$ cat src/rtl/encoder_16x4.sv
// -----------------------------------------------------------------------------
// encoder_16x4
//
// Active-low 16-line event encoder. Each new high-to-low transition on a
// request line d_in[15:1] is captured as a pending event and reported as a
// 4-bit opcode (the line index, 1..15) over a valid/ready handshake, lowest
// index first. Line 0 is reserved because code 0 means "all lines high" to
// the matching 4x16 decoder, so it is never encoded.
//
// Parameters:
//   SYNC_STAGES  input synchronizer depth per line (0..3, 0 = already in clk)
//
// Ports:
//   clk          rising-edge clock
//   init_l       asynchronous active-low reset
//   d_in         request lines, active low (bit 0 ignored)
//   ready_in     consumer accepts opcode_out this cycle
//   ovr_clr_in   synchronous clear of overrun_out
//   opcode_out   encoded line index of the event in the output slot
//   valid_out    output slot holds an unconsumed event
//   overrun_out  sticky flag: an event arrived on an already-pending line
//   pending_out  pending event bits for lines 15..1
// -----------------------------------------------------------------------------
module encoder_16x4 #(
    parameter int SYNC_STAGES = 2
) (
    input  logic        clk,
    input  logic        init_l,
    input  logic [15:0] d_in,
    input  logic        ready_in,
    input  logic        ovr_clr_in,
    output logic [3:0]  opcode_out,
    output logic        valid_out,
    output logic        overrun_out,
    output logic [14:0] pending_out
);

    // Line 0 carries no event; it is deliberately left unconnected.
    logic        w_unused_line0;
    assign w_unused_line0 = d_in[0];

    logic [15:1] w_s;        // synchronized request lines
    logic [15:1] r_prev;     // w_s as seen at the previous edge
    logic [15:1] w_fall;     // new assertions this edge
    logic [15:1] r_pending;
    logic [15:1] w_lowest;   // one-hot of lowest pending line
    logic [15:1] w_grant;    // w_lowest qualified by a free output slot
    logic [3:0]  w_grant_idx;
    logic        w_free;
    logic        w_any;
    logic        w_ovr_set;
    logic        r_valid;
    logic [3:0]  r_opcode;
    logic        r_overrun;

    // ---------------------------------------------------------------------
    // Input synchronizer. Resets to all ones so that idle-high lines do not
    // look like fresh assertions when init_l releases.
    // ---------------------------------------------------------------------
    generate
        if (SYNC_STAGES == 0) begin : g_nosync
            assign w_s = d_in[15:1];
        end else begin : g_sync
            logic [15:1] r_sync [SYNC_STAGES];

            // NOTE: a flop array is reset element by element here on purpose;
            // it is a handful of synchronizer flops, not a RAM, and its reset
            // value is what defines "idle" for edge detection.
            always_ff @(posedge clk or negedge init_l) begin
                if (!init_l) begin
                    for (int i = 0; i < SYNC_STAGES; i++) begin
                        r_sync[i] <= '1;
                    end
                end else begin
                    // NOTE: non-blocking assignments make every stage sample
                    // the pre-edge value of its predecessor, forming a chain.
                    r_sync[0] <= d_in[15:1];
                    for (int i = 1; i < SYNC_STAGES; i++) begin
                        r_sync[i] <= r_sync[i-1];
                    end
                end
            end

            assign w_s = r_sync[SYNC_STAGES-1];
        end
    endgenerate

    // Previous sample also resets high, so a line already low at release is
    // reported exactly once.
    always_ff @(posedge clk or negedge init_l) begin
        if (!init_l) begin
            r_prev <= '1;
        end else begin
            r_prev <= w_s;
        end
    end

    assign w_fall = r_prev & ~w_s;

    // ---------------------------------------------------------------------
    // Arbitration: lowest pending index wins whenever the slot is free.
    // ---------------------------------------------------------------------
    assign w_free   = ~r_valid | ready_in;
    assign w_any    = |r_pending;
    assign w_lowest = r_pending & (~r_pending + 15'd1);
    assign w_grant  = w_free ? w_lowest : '0;

    // NOTE: every output of an always_comb gets a default before any branch,
    // otherwise paths that skip the assignment infer a latch.
    always_comb begin
        w_grant_idx = '0;
        for (int i = 1; i <= 15; i++) begin
            if (w_lowest[i]) begin
                w_grant_idx = 4'(i);
            end
        end
    end

    // A fall on a line that stays pending is a lost duplicate. The granted
    // line is excluded: its fall re-arms it as a new event.
    assign w_ovr_set = |(w_fall & r_pending & ~w_grant);

    always_ff @(posedge clk or negedge init_l) begin
        if (!init_l) begin
            r_pending <= '0;
        end else begin
            // Set is applied after clear so it wins on the same bit.
            r_pending <= (r_pending & ~w_grant) | w_fall;
        end
    end

    always_ff @(posedge clk or negedge init_l) begin
        if (!init_l) begin
            r_overrun <= 1'b0;
        end else if (w_ovr_set) begin
            r_overrun <= 1'b1;
        end else if (ovr_clr_in) begin
            r_overrun <= 1'b0;
        end
    end

    // ---------------------------------------------------------------------
    // Output slot: EMPTY (valid low) or FULL (valid high). Loads on a grant,
    // empties on a transfer with nothing pending, holds under backpressure.
    // ---------------------------------------------------------------------
    always_ff @(posedge clk or negedge init_l) begin
        if (!init_l) begin
            r_valid  <= 1'b0;
            r_opcode <= '0;
        end else if (w_free) begin
            if (w_any) begin
                r_valid  <= 1'b1;
                r_opcode <= w_grant_idx;
            end else begin
                r_valid  <= 1'b0;
            end
        end
    end

    assign opcode_out  = r_opcode;
    assign valid_out   = r_valid;
    assign overrun_out = r_overrun;
    assign pending_out = r_pending;

endmodule

$ cat config.mk
export PLATFORM = asap7
export DESIGN_NAME = encoder_16x4
export DESIGN_NICKNAME = d
export VERILOG_FILES = /design/src/rtl/encoder_16x4.sv
export SDC_FILE = /design/constraint.sdc
export NUM_CORES = 1
export LEC_CHECK = 0
export ABC_CLOCK_PERIOD_IN_PS = 920
export BUFFER_PORTS_ARGS = -buffer_cell BUFx2_ASAP7_75t_R
export CELL_PAD_IN_SITES_DETAIL_PLACEMENT = 1
export CELL_PAD_IN_SITES_GLOBAL_PLACEMENT = 1
export CORE_ASPECT_RATIO = 0.75
export CORE_MARGIN = 0.5
export CORE_UTILIZATION = 35
export CORNER = WC
export DETAILED_ROUTE_END_ITERATION = 12
export PLACE_DENSITY = 0.7
export SLEW_MARGIN = 10
export SYNTH_ARGS = -nofsm -noshare
export SYNTH_HDL_FRONTEND = slang
export SYNTH_SLANG_ARGS = --single-unit
$ cat constraint.sdc
# times in ps, capacitances in fF
create_clock -name clk -period 920 [get_ports clk]
set_input_delay 92 -clock clk [delete_from_list [all_inputs] [get_ports clk]]
set_output_delay 92 -clock clk [all_outputs]
set_load 1 [all_outputs]
* After elaboration in Yosys (flattened, before gate mapping)
Cells that the tools add are included.
Operators by class: add/subtract/negate cells 1, mux-type cells 19, bitwise logic cells 11, reductions and logical operators 4
Operators by type and width (number):
- bitwise AND 15 bit | 5
- 2-to-1 mux 4 bit | 14
- NOT 15 bit | 3
- OR reduction 15 bit | 2
- adder 15 x 1 -> 15 bit (second input constant) | 1
- 2-to-1 mux 15 bit | 1
- OR 15 bit | 1
- 2-to-1 mux 1 bit | 4
- AND reduction 2 bit | 1
- nonzero test 2 bit | 1
- NOT 1 bit | 1
- OR 1 bit | 1
Word-level totals: flip-flop bits (word level) 66, input port bits 20, output and inout bits 21, word-level logic and storage cells 42

* Longest topological paths before layout
Gate-level depths: netlist of the first run.
word-level depth 18, depth in mapped cells 7

* Worst setup path before layout of the first run
OpenSTA, ideal clock, no wires.
path type reg2reg, from reg r_pending (netlist bit pending_out[3]), to reg r_opcode[2] (netlist: opcode_out[2]), setup time 39.3 ps, data arrival time 381.5 ps, data required time 880.7 ps, path slack 499.2 ps, cell stages (with the launch flop) 7, clock period less this slack 420.8 ps, cell sequence DFFASRHQNx1 > AND4x2 > AND4x2 > AO32x1 > BUFx3 > NOR3x1 > AOI22x1
Between the ends: longest elaborated chain between the ends 15, elaborated cells between the ends (all ways) 17
RTL lines:
- from (decl) | RTL line 45 | logic [15:1] r_pending;
- from (signal assigned) | RTL line 128 | r_pending <= (r_pending & ~w_grant) | w_fall;
- NOT 15 bit | RTL line 105 | assign w_lowest = r_pending & (~r_pending + 15'd1);
- adder 15 x 1 -> 15 bit | RTL line 105
- bitwise AND 15 bit | RTL line 105
- 2-to-1 mux 4 bit (12 in a row) | RTL line 113 | if (w_lowest[i]) begin
- to (signal assigned) | RTL line 153 | r_opcode <= w_grant_idx;
- to (decl) | RTL line 53 | logic [3:0] r_opcode;
Several ways; a longest one is shown, not always the timed one. A chain may end at the register's enable or synchronous reset.

* Worst setup path after layout of the first run
from reg r_pending (netlist bit pending_out[2]), to reg r_opcode[3] (netlist: opcode_out[3])
Between the ends: longest elaborated chain between the ends 16, elaborated cells between the ends (all ways) 18
RTL lines (RTL line):
- NOT 15 bit | 105
- adder 15 x 1 -> 15 bit | 105
- bitwise AND 15 bit | 105
- 2-to-1 mux 4 bit (13 in a row) | 113
Several ways; a longest one is shown, not always the timed one.

==> impl_results.md, run 1 <==
* Hold Path End: g_sync.r_sync[28]
* GRT Util Overall at 6.81%
* LEAKAGE at 416 nW
* Area contributors post-synth: DFFASRHQNx1 63%, INVx1 6.3%, AO21x1 2.9%, OAI22x1 2.6%, AND3x1 2.4%
* Clock transition at the registers of the reported paths at 31 ps
* Detailed Routing Iterations Pass 1 at 2
* CP delay by family, top: simple AND/OR/NAND/NOR gates
* IO buf count at 39
* Die Ht at 10.2 µm
* Worst-skew pair later-pin latency at ~90 ps
* H-tree depth at 3
* Worst Max-Slew Pin Slew at 205 ps
* Row Count at 34
* Global-route wire length before repair at roughly 1100 µm
* Reg-to-reg endpoint: opcode_out[3]
* WL final at 669 µm
* Vias in the first global route at 2385
* Synthesized cell area at 39.8 µm²
* Cts bufs inserted at 9
* Crit path cell chain: AND4x1, AND4x2, AO32x1, NOR3x1, AOI22x1
* Hold Path Stages at 2
* Vias per cell at 5.89
* Post-route cell area at 49.6 µm²
* Vias after detailed routing at 2537
* Shortest period the worst path allows at between 400 and 500 ps
* Register bit total from synthesis at 66
* Syn Area/Cell at 0.169 µm²
* Commonest cells after routing, fill and taps aside: 66 x DFFASRHQNx1, 66 x TIEHIx1, 57 x INVx1
* WP data arrival at 549 ps
* Starting Density at 35.4%
* Worst R2R Start: pending_out[2]
* Num Clock Sinks at 66
* Post-CTS Setup Inserts at 0
* Nets at 380
* Gr ovfl total at 0
* Worst hold path class: in -> reg
* Routed WL per cell at 1.55 µm
* Ys flop type: DFFASRHQNx1
* Post-Place Cell Area at 46.9 µm²
* Clock Skew at roughly 5.3 ps
* Worst Path Max Fanout at 9
* CP startpoint kind: flop
* Cts hold-fix bufs at 15
* Die W at roughly 13 µm
* Final WS setup at approximately 430 ps
* Fin crit share at ~54%
* Hpwl dp at 501 µm
* Seq. cell area at 25.0 µm²
* Slew margin rel. at ~36%
* Core Region at between 100 and 150 µm²
* Pwr dens at 2360 nW/µm²
* Fill count at 681
* Async set-reset flop share out of synthesis at 100%
* CP endpoint kind: flop
* CP Buf/Inv Count at 0
* Ys Warns at 1
* Fmax at about 2000 MHz
* I/O pin count at 41
* TritonCTS clock tree: done
* Final weighted congestion in routability-driven placement at 0.569
* Maxcap violations at 0
* DR iter-0 viols at 73
* Unrepaired setup endpoints after global routing: no
* Hold Violations, Final at 0
* Top cell type's share of synthesized area at between 60% and 70%
* Run status: completed
* Die area at around 140 µm²
* R2r setup slk at 427 ps
* Share of cells above drive strength 1 at between 20% and 30%
* Pre-CTS setup slack at approximately 430 ps
* Largest net degree at the start of global routing at 48
* Final setup vio count at 0
* Reg2Reg Depth at 5
* Area Growth Syn to Fin at 24.6%
* Longest Clk Path Bufs at 2
* Origin of the worst min-delay path: d_in[14]
* CTS resizes at 0
* Area leader, netlist: DFFASRHQNx1
* Critical path's slowest cell: DFFASRHQNx1
* Routed Antenna Nets at 0
* Critical path class: reg -> reg
* Area of the multi-input gates at 11.6 µm²
* Peak VDD IR at 624 µV
* Fin. max-slew vios at 0
* Worst Path Required at 976 ps
* DR DRC count at 0
* Synthesized instance count at between 200 and 250
* TNS Setup at 0 ps
* Synth cell types at 30
* N_diodes at 0
* Max incr delay on CP at around 130 ps
* Post-synthesis sequential area ratio at between 60% and 70%
* Root Driver: BUFx4
[cells in the mapped netlist (3+ instances only)]
master,count
AND4x1,6
DFFASRHQNx1,66
OAI21x1,4
OR3x1,6
AO32x1,5
AO21x1,13
OR4x1,4
NAND2x1,8
AND3x1,11
OAI22x1,7
OR2x2,7
AOI21x1,4
AOI22x1,3
OA21x2,6
AND2x2,6
INVx1,57
[stage by stage]
stage / hold slack, ps / utilization [%] / cells / power, mW
4_1_cts: 21.6 / 44.0 / 431 / 0.118
6_report: 25.1 / 44.0 / 431 / 0.117
3_3_place_gp: 67.4 / 41.7 / 402 / 0.0742
2_1_floorplan: 49.2 / - / 300 / 0.0702
5_1_grt: 17.1 / 44.0 / 431 / 0.122
3_5_place_dp: 67.9 / 41.7 / 402 / 0.0744
[sequential cells by signal (all words and copies together) (netlist names)]
signal         flops
g_sync.r_sync     15
opcode_out         4
overrun_out        1
pending_out       15
r_prev            15
valid_out          1
w_s               15
[power by group]
part	leakage, nW	total [mW]	switching (mW)	internal, mW
clock network	25.5	0.0432	0.0215	0.0216
registers	174	0.0603	0.00257	0.0575
logic	217	0.0135	0.00731	0.00594
[kinds of logic after synthesis]
logic type	synth area share (%)
other	0.110
buffers and inverters	7.81
flip-flops	62.9
AND/OR/NAND/NOR	15.0
AO/OA/AOI/OAI	14.2
[layer usage]
layer	track usage, %	routed length (µm)	part of all wire, %	up-vias
M1	-	-	-	954
M2	15.3	271	41	1446
M3	12.7	322	48	110
M4	2.98	56	8.4	27
M5	2.67	19	2.8	0
M6	0	0	0	0
M7	0	0	0	-
[final cells by class]
type	instances	area share, %
Clock buffer	12	2.77
Clock inverter	2	0.294
Inverter	57	5.03
Multi-Input combinational cell	105	23.4
Sequential cell	66	50.5
Tap cell	68	4.00
Tie cell	66	5.83
Timing Repair Buffer	55	8.15
[worst max path at each step]
stage               endpoint      startpoint  depth (start not counted)
2_1_floorplan  opcode_out[2]  pending_out[3]                          6
3_3_place_gp   opcode_out[2]  pending_out[2]                          5
3_5_place_dp   opcode_out[2]  pending_out[2]                          5
4_1_cts        opcode_out[3]  pending_out[2]                          5
5_1_grt        opcode_out[3]  pending_out[2]                          5
6_report       opcode_out[3]  pending_out[2]                          5
Note: power is estimated with default switching activity, not from simulation.
==> run 2, diff against run 1 <==
--- a/config.mk
+++ b/config.mk
@@ -5,7 +5,8 @@
 export SDC_FILE = /design/constraint.sdc
 export NUM_CORES = 1
 export LEC_CHECK = 0
-export ABC_CLOCK_PERIOD_IN_PS = 920
+export ABC_AREA = 1
+export ABC_CLOCK_PERIOD_IN_PS = 440
 export BUFFER_PORTS_ARGS = -buffer_cell BUFx2_ASAP7_75t_R
 export CELL_PAD_IN_SITES_DETAIL_PLACEMENT = 1
 export CELL_PAD_IN_SITES_GLOBAL_PLACEMENT = 1
@@ -14,7 +15,7 @@
 export CORE_UTILIZATION = 35
 export CORNER = WC
 export DETAILED_ROUTE_END_ITERATION = 12
-export PLACE_DENSITY = 0.7
+export PLACE_DENSITY = 0.73
 export SLEW_MARGIN = 10
 export SYNTH_ARGS = -nofsm -noshare
 export SYNTH_HDL_FRONTEND = slang
==> constraint.sdc (replaced) <==
# times in ps, capacitances in fF
create_clock -name clk -period 440 [get_ports clk]
set_input_delay 44 -clock clk [delete_from_list [all_inputs] [get_ports clk]]
set_output_delay 44 -clock clk [all_outputs]
set_load 1 [all_outputs]
==> impl_results.md, run 2 <==
* M4 WL at 52 µm
* Synth cell types at 26
* Worst-skew pair later-pin latency at 90 ps
* Area contributors post-synth: DFFASRHQNx1 61%, INVx1 6.1%, NOR2x1 5.7%, NAND2x1 5.1%, AOI21x1 2.8%
* Fmax at 2380 MHz
* Max Used Layer: M5
* Shortest period the worst path allows at 419 ps
* Clk pwr share at 37.9%
* Critical path's slowest cell: DFFASRHQNx1
* IO buf count at 39
* Unrepaired setup endpoints after global routing: no
* Core Region at 114 µm²
* Async set-reset flop share out of synthesis at 100%
* Peak VDD IR at 1290 µV
* Hold_ws at approximately 4.8 ps
* Maxcap violations at 0
* Final setup vio count at 0
* Fill count at 759
* Hpwl dp at 530 µm
* Post-synthesis sequential area ratio at 60.9%
* H-tree depth at 3
* Routed Antenna Nets at 0
* Area Growth Syn to Fin at 32.8%
* Run status: completed
* DR DRC count at 0
* CP endpoint kind: flop
* Longest Clk Path Bufs at 2
* Vias after detailed routing at 2625
* Area leader, netlist: DFFASRHQNx1
* Worst Path Max Fanout at 5
* Sw frac at 28.1%
* Post-synth top cells: 66 x DFFASRHQNx1, 57 x INVx1, 27 x NOR2x1
* Fin crit share at a little over nine tenths
* Root Driver: BUFx4
* Starting Density at 36.0%
* Num Clock Sinks at between 60 and 70
* Reg power frac at 47.6%
* Detailed Routing Iterations Pass 1 at 2
* Die area at 140 µm²
* Final WS setup at between 20 and 25 ps
* Global-route wire length before repair at ~1200 µm
* Worst hold path class: in -> async
* Gr ovfl total at 0
* CP startpoint kind: flop
* Slew margin rel. at 50.0%
* Pwr Total at 259 µW
* N_diodes at 0
* Synthesized instance count at between 200 and 300
* Worst Path Required at 498 ps
* Clock transition at the registers of the reported paths at 34 ps
* Clock Skew at 6.43 ps
* DRT M2 WL at 269 µm
* Synthesized cell area at 41.1 µm²
* Ys Warns at 1
* Crit path cell chain: NAND2x1, NOR2x2, NAND2x2, NOR2x2, AO21x2, INVx4, OAI21x1, OAI21x1
* Syn Area/Cell at 0.162 µm²
* R2r setup slk at between 20 and 25 ps
* Cts bufs inserted at 9
* Routed WL per cell at roughly 1.4 µm
* M3 Wirelength at 357 µm
* Commonest cells after routing, fill and taps aside: 94 x BUFx2, 66 x DFFASRHQNx1, 66 x TIEHIx1
* WP data arrival at 477 ps
* Fin. max-slew vios at 0
* Cell with the most instances after synthesis: DFFASRHQNx1
* Part of the power in combinational logic at between 10 and 15%
* Post-Place Cell Area at slightly below 50 µm²
* Hold Violations, Final at 0
* Max incr delay on CP at 112 ps
* Vias in the first global route at 2680
* Die Ht at 10.4 µm
* Top cell type's share of synthesized area at between 60% and 70%
* WL final at 693 µm
* Die W at 13.5 µm
* TNS Setup at 0 ps
* Ys flop type: DFFASRHQNx1
* Post-route cell area at 54.6 µm²
* LEAKAGE at 478 nW
* P_int at 186 µW
* I/O pin count at 41
* Worst Max-Slew Pin Slew at 160 ps
* Share of cells above drive strength 1 at 33.1%
* Pwr dens at 4740 nW/µm²
* Reg2Reg Depth at 8
* Register bit total from synthesis at 66
* Critical path class: reg -> reg
* Vias per cell at 5.28
* TritonCTS clock tree: done
* Psw at 72.9 µW
* Final weighted congestion in routability-driven placement at 0.524
* Pre-CTS setup slack at 13.1 ps
* Row Count at 34
* CTS resizes at 0
* Largest net degree at the start of global routing at 37
* Most common cell after layout, fill and taps aside: BUFx2
* DR iter-0 viols at 58
* Nets at about 440
* GRT Util Overall at 6.84%
run 2: metrics by stage:
stage | cells | utilization [%]
2_1_floorplan | 319 | -
5_1_grt | 497 | 47.9
6_report | 497 | 47.9
3_5_place_dp | 434 | 43.4
4_1_cts | 487 | 47.3
3_3_place_gp | 434 | 43.4
run 2: layer usage:
layer  up-vias  GRT usage, %
M7           -             0
M6           0             0
M5           0          1.91
M4          27          3.14
M3          93          13.4
M2        1465          15.3
M1        1040             -
run 2: worst max-delay path: cells and delay by family, from the launching register on:
| kind | cells | cell delay (ps) |
|---|---|---|
| buffers and inverters | 1 | 23 |
| and+or+nand+nor | 4 | 160 |
| DFF | 1 | 112 |
| AOI/OAI and AO/OA | 3 | 90 |
run 2: repair_timing:
item | 4_1_cts | 5_1_grt
setup buffers | 0 | 4
endpoints found under the setup margin | 0 | 4
hold buffers | 37 | 6
hold endpoints to repair | 43 | 6
run 2: cell type report:
| type | instances | area (µm²) | share of cell area [%] |
|---|---|---|---|
| Clock buffer | 13 | 1.47 | 2.70 |
| Clock inverter | 3 | 0.248 | 0.454 |
| Inverter | 59 | 2.64 | 4.83 |
| Multi-Input combinational cell | 128 | 13.4 | 24.5 |
| Sequential cell | 66 | 25.0 | 45.8 |
| Tap cell | 68 | 1.98 | 3.63 |
| Tie cell | 66 | 2.89 | 5.29 |
| Timing Repair Buffer | 94 | 6.95 | 12.7 |
run 2: final timing paths:
check,start,to
setup / recovery,pending_out[5],opcode_out[0]
hold / removal,init_l,pending_out[11]
setup reg to reg,pending_out[5],opcode_out[0]
hold reg to reg,g_sync.r_sync[29],w_s[15]
max in group asynchronous,init_l,g_sync.r_sync[16]
min in group clk,d_in[3],g_sync.r_sync[17]
run 2: cells by family after synthesis:
logic type,synth area share (%)
flip-flops,60.9
AND/OR/NAND/NOR,22.6
buffers and inverters,6.42
AO/OA/AOI/OAI,10.0
other,0.106
run 2: power groups by stage:
stage | Sequential (mW) | Clock, mW | Combinational [mW]
2_1_floorplan | 0.126 | 0 | 0.0203
3_3_place_gp | 0.126 | 0 | 0.0313
3_5_place_dp | 0.127 | 0 | 0.0317
4_1_cts | 0.124 | 0.100 | 0.0360
5_1_grt | 0.124 | 0.105 | 0.0402
6_report | 0.123 | 0.0981 | 0.0375
==> run 3, diff against run 2 <==
--- a/config.mk
+++ b/config.mk
@@ -5,7 +5,6 @@
 export SDC_FILE = /design/constraint.sdc
 export NUM_CORES = 1
 export LEC_CHECK = 0
-export ABC_AREA = 1
 export ABC_CLOCK_PERIOD_IN_PS = 440
 export BUFFER_PORTS_ARGS = -buffer_cell BUFx2_ASAP7_75t_R
 export CELL_PAD_IN_SITES_DETAIL_PLACEMENT = 1
@@ -16,6 +15,7 @@
 export CORNER = WC
 export DETAILED_ROUTE_END_ITERATION = 12
 export PLACE_DENSITY = 0.73
+export RECOVER_POWER = 100
 export SLEW_MARGIN = 10
 export SYNTH_ARGS = -nofsm -noshare
 export SYNTH_HDL_FRONTEND = slang
==> impl_results.md, run 3 (synthesized netlist as in run 1, its figures left out) <==
* Gr ovfl total at 0
* Root Driver: BUFx4
* Share of cells above drive strength 1 at 35.6%
* Detailed Routing Iterations Pass 1 at 4
* Run status: completed
* Hold Path End: pending_out[0]
* CP endpoint kind: flop
* Slew margin rel. at 46.4%
* DR iter-0 viols at 53
* Final Util at between 40% and 50%
* R2r setup slk at 16 ps
* Die Ht at 10.2 µm
* Global-route wire length before repair at 1270 µm
* Reg-to-reg endpoint: overrun_out
* Worst hold path class: in -> reg
* Final setup vio count at 0
* Critical path's slowest cell: DFFASRHQNx1
* Placed cells at 418
* Die area at 136 µm²
* Maxcap violations at 0
* Num Clock Sinks at 66
* Worst-skew pair later-pin latency at 90 ps
* Clock transition at the registers of the reported paths at between 30 and 40 ps
* Most common cell after layout, fill and taps aside: BUFx2
* Crit path cell chain: BUFx2, AND3x1, AND3x1, OAI22x1, OR5x1, OR3x1
* Hpwl dp at between 500 and 600 µm
* WL final at between 700 and 800 µm
* Commonest cells after routing, fill and taps aside: 108 x BUFx2, 66 x DFFASRHQNx1, 66 x TIEHIx1
* Longest Clk Path Bufs at 2
* Worst Path Required at 528 ps
* Nets at 431
* Max incr delay on CP at approximately 110 ps
* Vias in the first global route at roughly 2700
* WP data arrival at 512 ps
* Area Growth Syn to Fin at 34.3%
* Unrepaired setup endpoints after global routing: no
* Starting Density at between 30% and 40%
* Peak VDD IR at 1340 µV
* CTS resizes at 0
* Routed WL per cell at 1.61 µm
* TritonCTS clock tree: done
* Final weighted congestion in routability-driven placement at about 0.54
* Shortest period the worst path allows at 424 ps
* Fmax at 2360 MHz
* TNS Setup at 0 ps
* Fill count at 743
* Pwr dens at 4840 nW/µm²
* Vias per cell at 5.61
* CP delay by family, top: simple AND/OR/NAND/NOR gates
* Non-filler instance count after layout at 484
* Area of the multi-input gates at 11.6 µm²
* CP startpoint kind: flop
* Vias after detailed routing at approximately 2700
* Fin crit share at a little under 100%
* IO buf count at 39
* Critical path class: reg -> reg
* Hold Violations, Final at 0
* Worst Max-Slew Pin Slew at 172 ps
* GRT Util Overall at 7.75%
* Routed Antenna Nets at 0
* Row Count at 34
* Seq. cell area at 25.0 µm²
* Core Region at between 100 and 150 µm²
* Reg2Reg Depth at 6
* Worst R2R Start: pending_out[2]
* Worst Path Max Fanout at 5
* CP dominant cell by count: AND3x1
* Clock Skew at 5.95 ps
* Post-Place Cell Area at 48.2 µm²
* Largest net degree at the start of global routing at 20
* N_diodes at 0
* Post-route cell area at 53.4 µm²
* Cts bufs inserted at 9
* Fin. max-slew vios at 0
* Hold Path Stages at 3
* Die W at ~13 µm
* LEAKAGE at 478 nW
* Origin of the worst min-delay path: ready_in
* CP Buf/Inv Count at 1
* I/O pin count at slightly above 40
* H-tree depth at 3
* DR DRC count at 0
## run 3: worst max path at each step
stage	end	depth (start not counted)	from
global placement	overrun_out	6	pending_out[2]
floorplan	opcode_out[2]	6	pending_out[3]
global route	overrun_out	6	pending_out[2]
detailed placement	overrun_out	6	pending_out[2]
CTS	overrun_out	6	pending_out[2]
finish	overrun_out	6	pending_out[2]
## run 3: routing by layer
metal	GRT usage, %	part of all wire [%]	vias up	wire length (µm)
M7	0	0	-	0
M6	0	0	0	0
M2	17.1	41	1515	316
M5	2.51	2.1	0	16
M4	2.86	6.9	22	54
M3	15.6	50	121	392
M1	-	-	1058	-
## run 3: repair_timing
| action | in CTS | in global routing |
|---|---|---|
| endpoints found under the setup margin | 0 | 1 |
| hold endpoints to repair | 42 | 3 |
| setup buffers | 0 | 2 |
| hold buffers | 45 | 3 |
## run 3: metrics by stage
step                      hold slack, ps  worst slack [ps]  power (mW)
after floorplan                     1.16              19.2       0.146
after global placement              50.7              18.9       0.156
after detailed placement            50.9              7.78       0.157
after CTS                          0.329              2.11       0.260
after global routing                7.87              5.14       0.268
final                               9.97              15.7       0.259
## run 3: tightest hold or removal path, stage by stage
cell and delay [ps]:
BUFx2 29, OR3x1 36, OAI21x1 15
## run 3: power by group
group,switching (mW),internal (mW)
logic,0.0187,0.0170
clock network,0.0486,0.0495
registers,0.00412,0.120
total,0.0714,0.187
## run 3: cell type report
type,instances,share of cell area (%)
clock buffers,13,2.76
tie cells,66,5.40
flip-flops and latches,66,46.8
repair buffers,106,14.5
well taps,68,3.71
inverters,57,4.67
multi-input cells,105,21.7
clock inverters,3,0.464
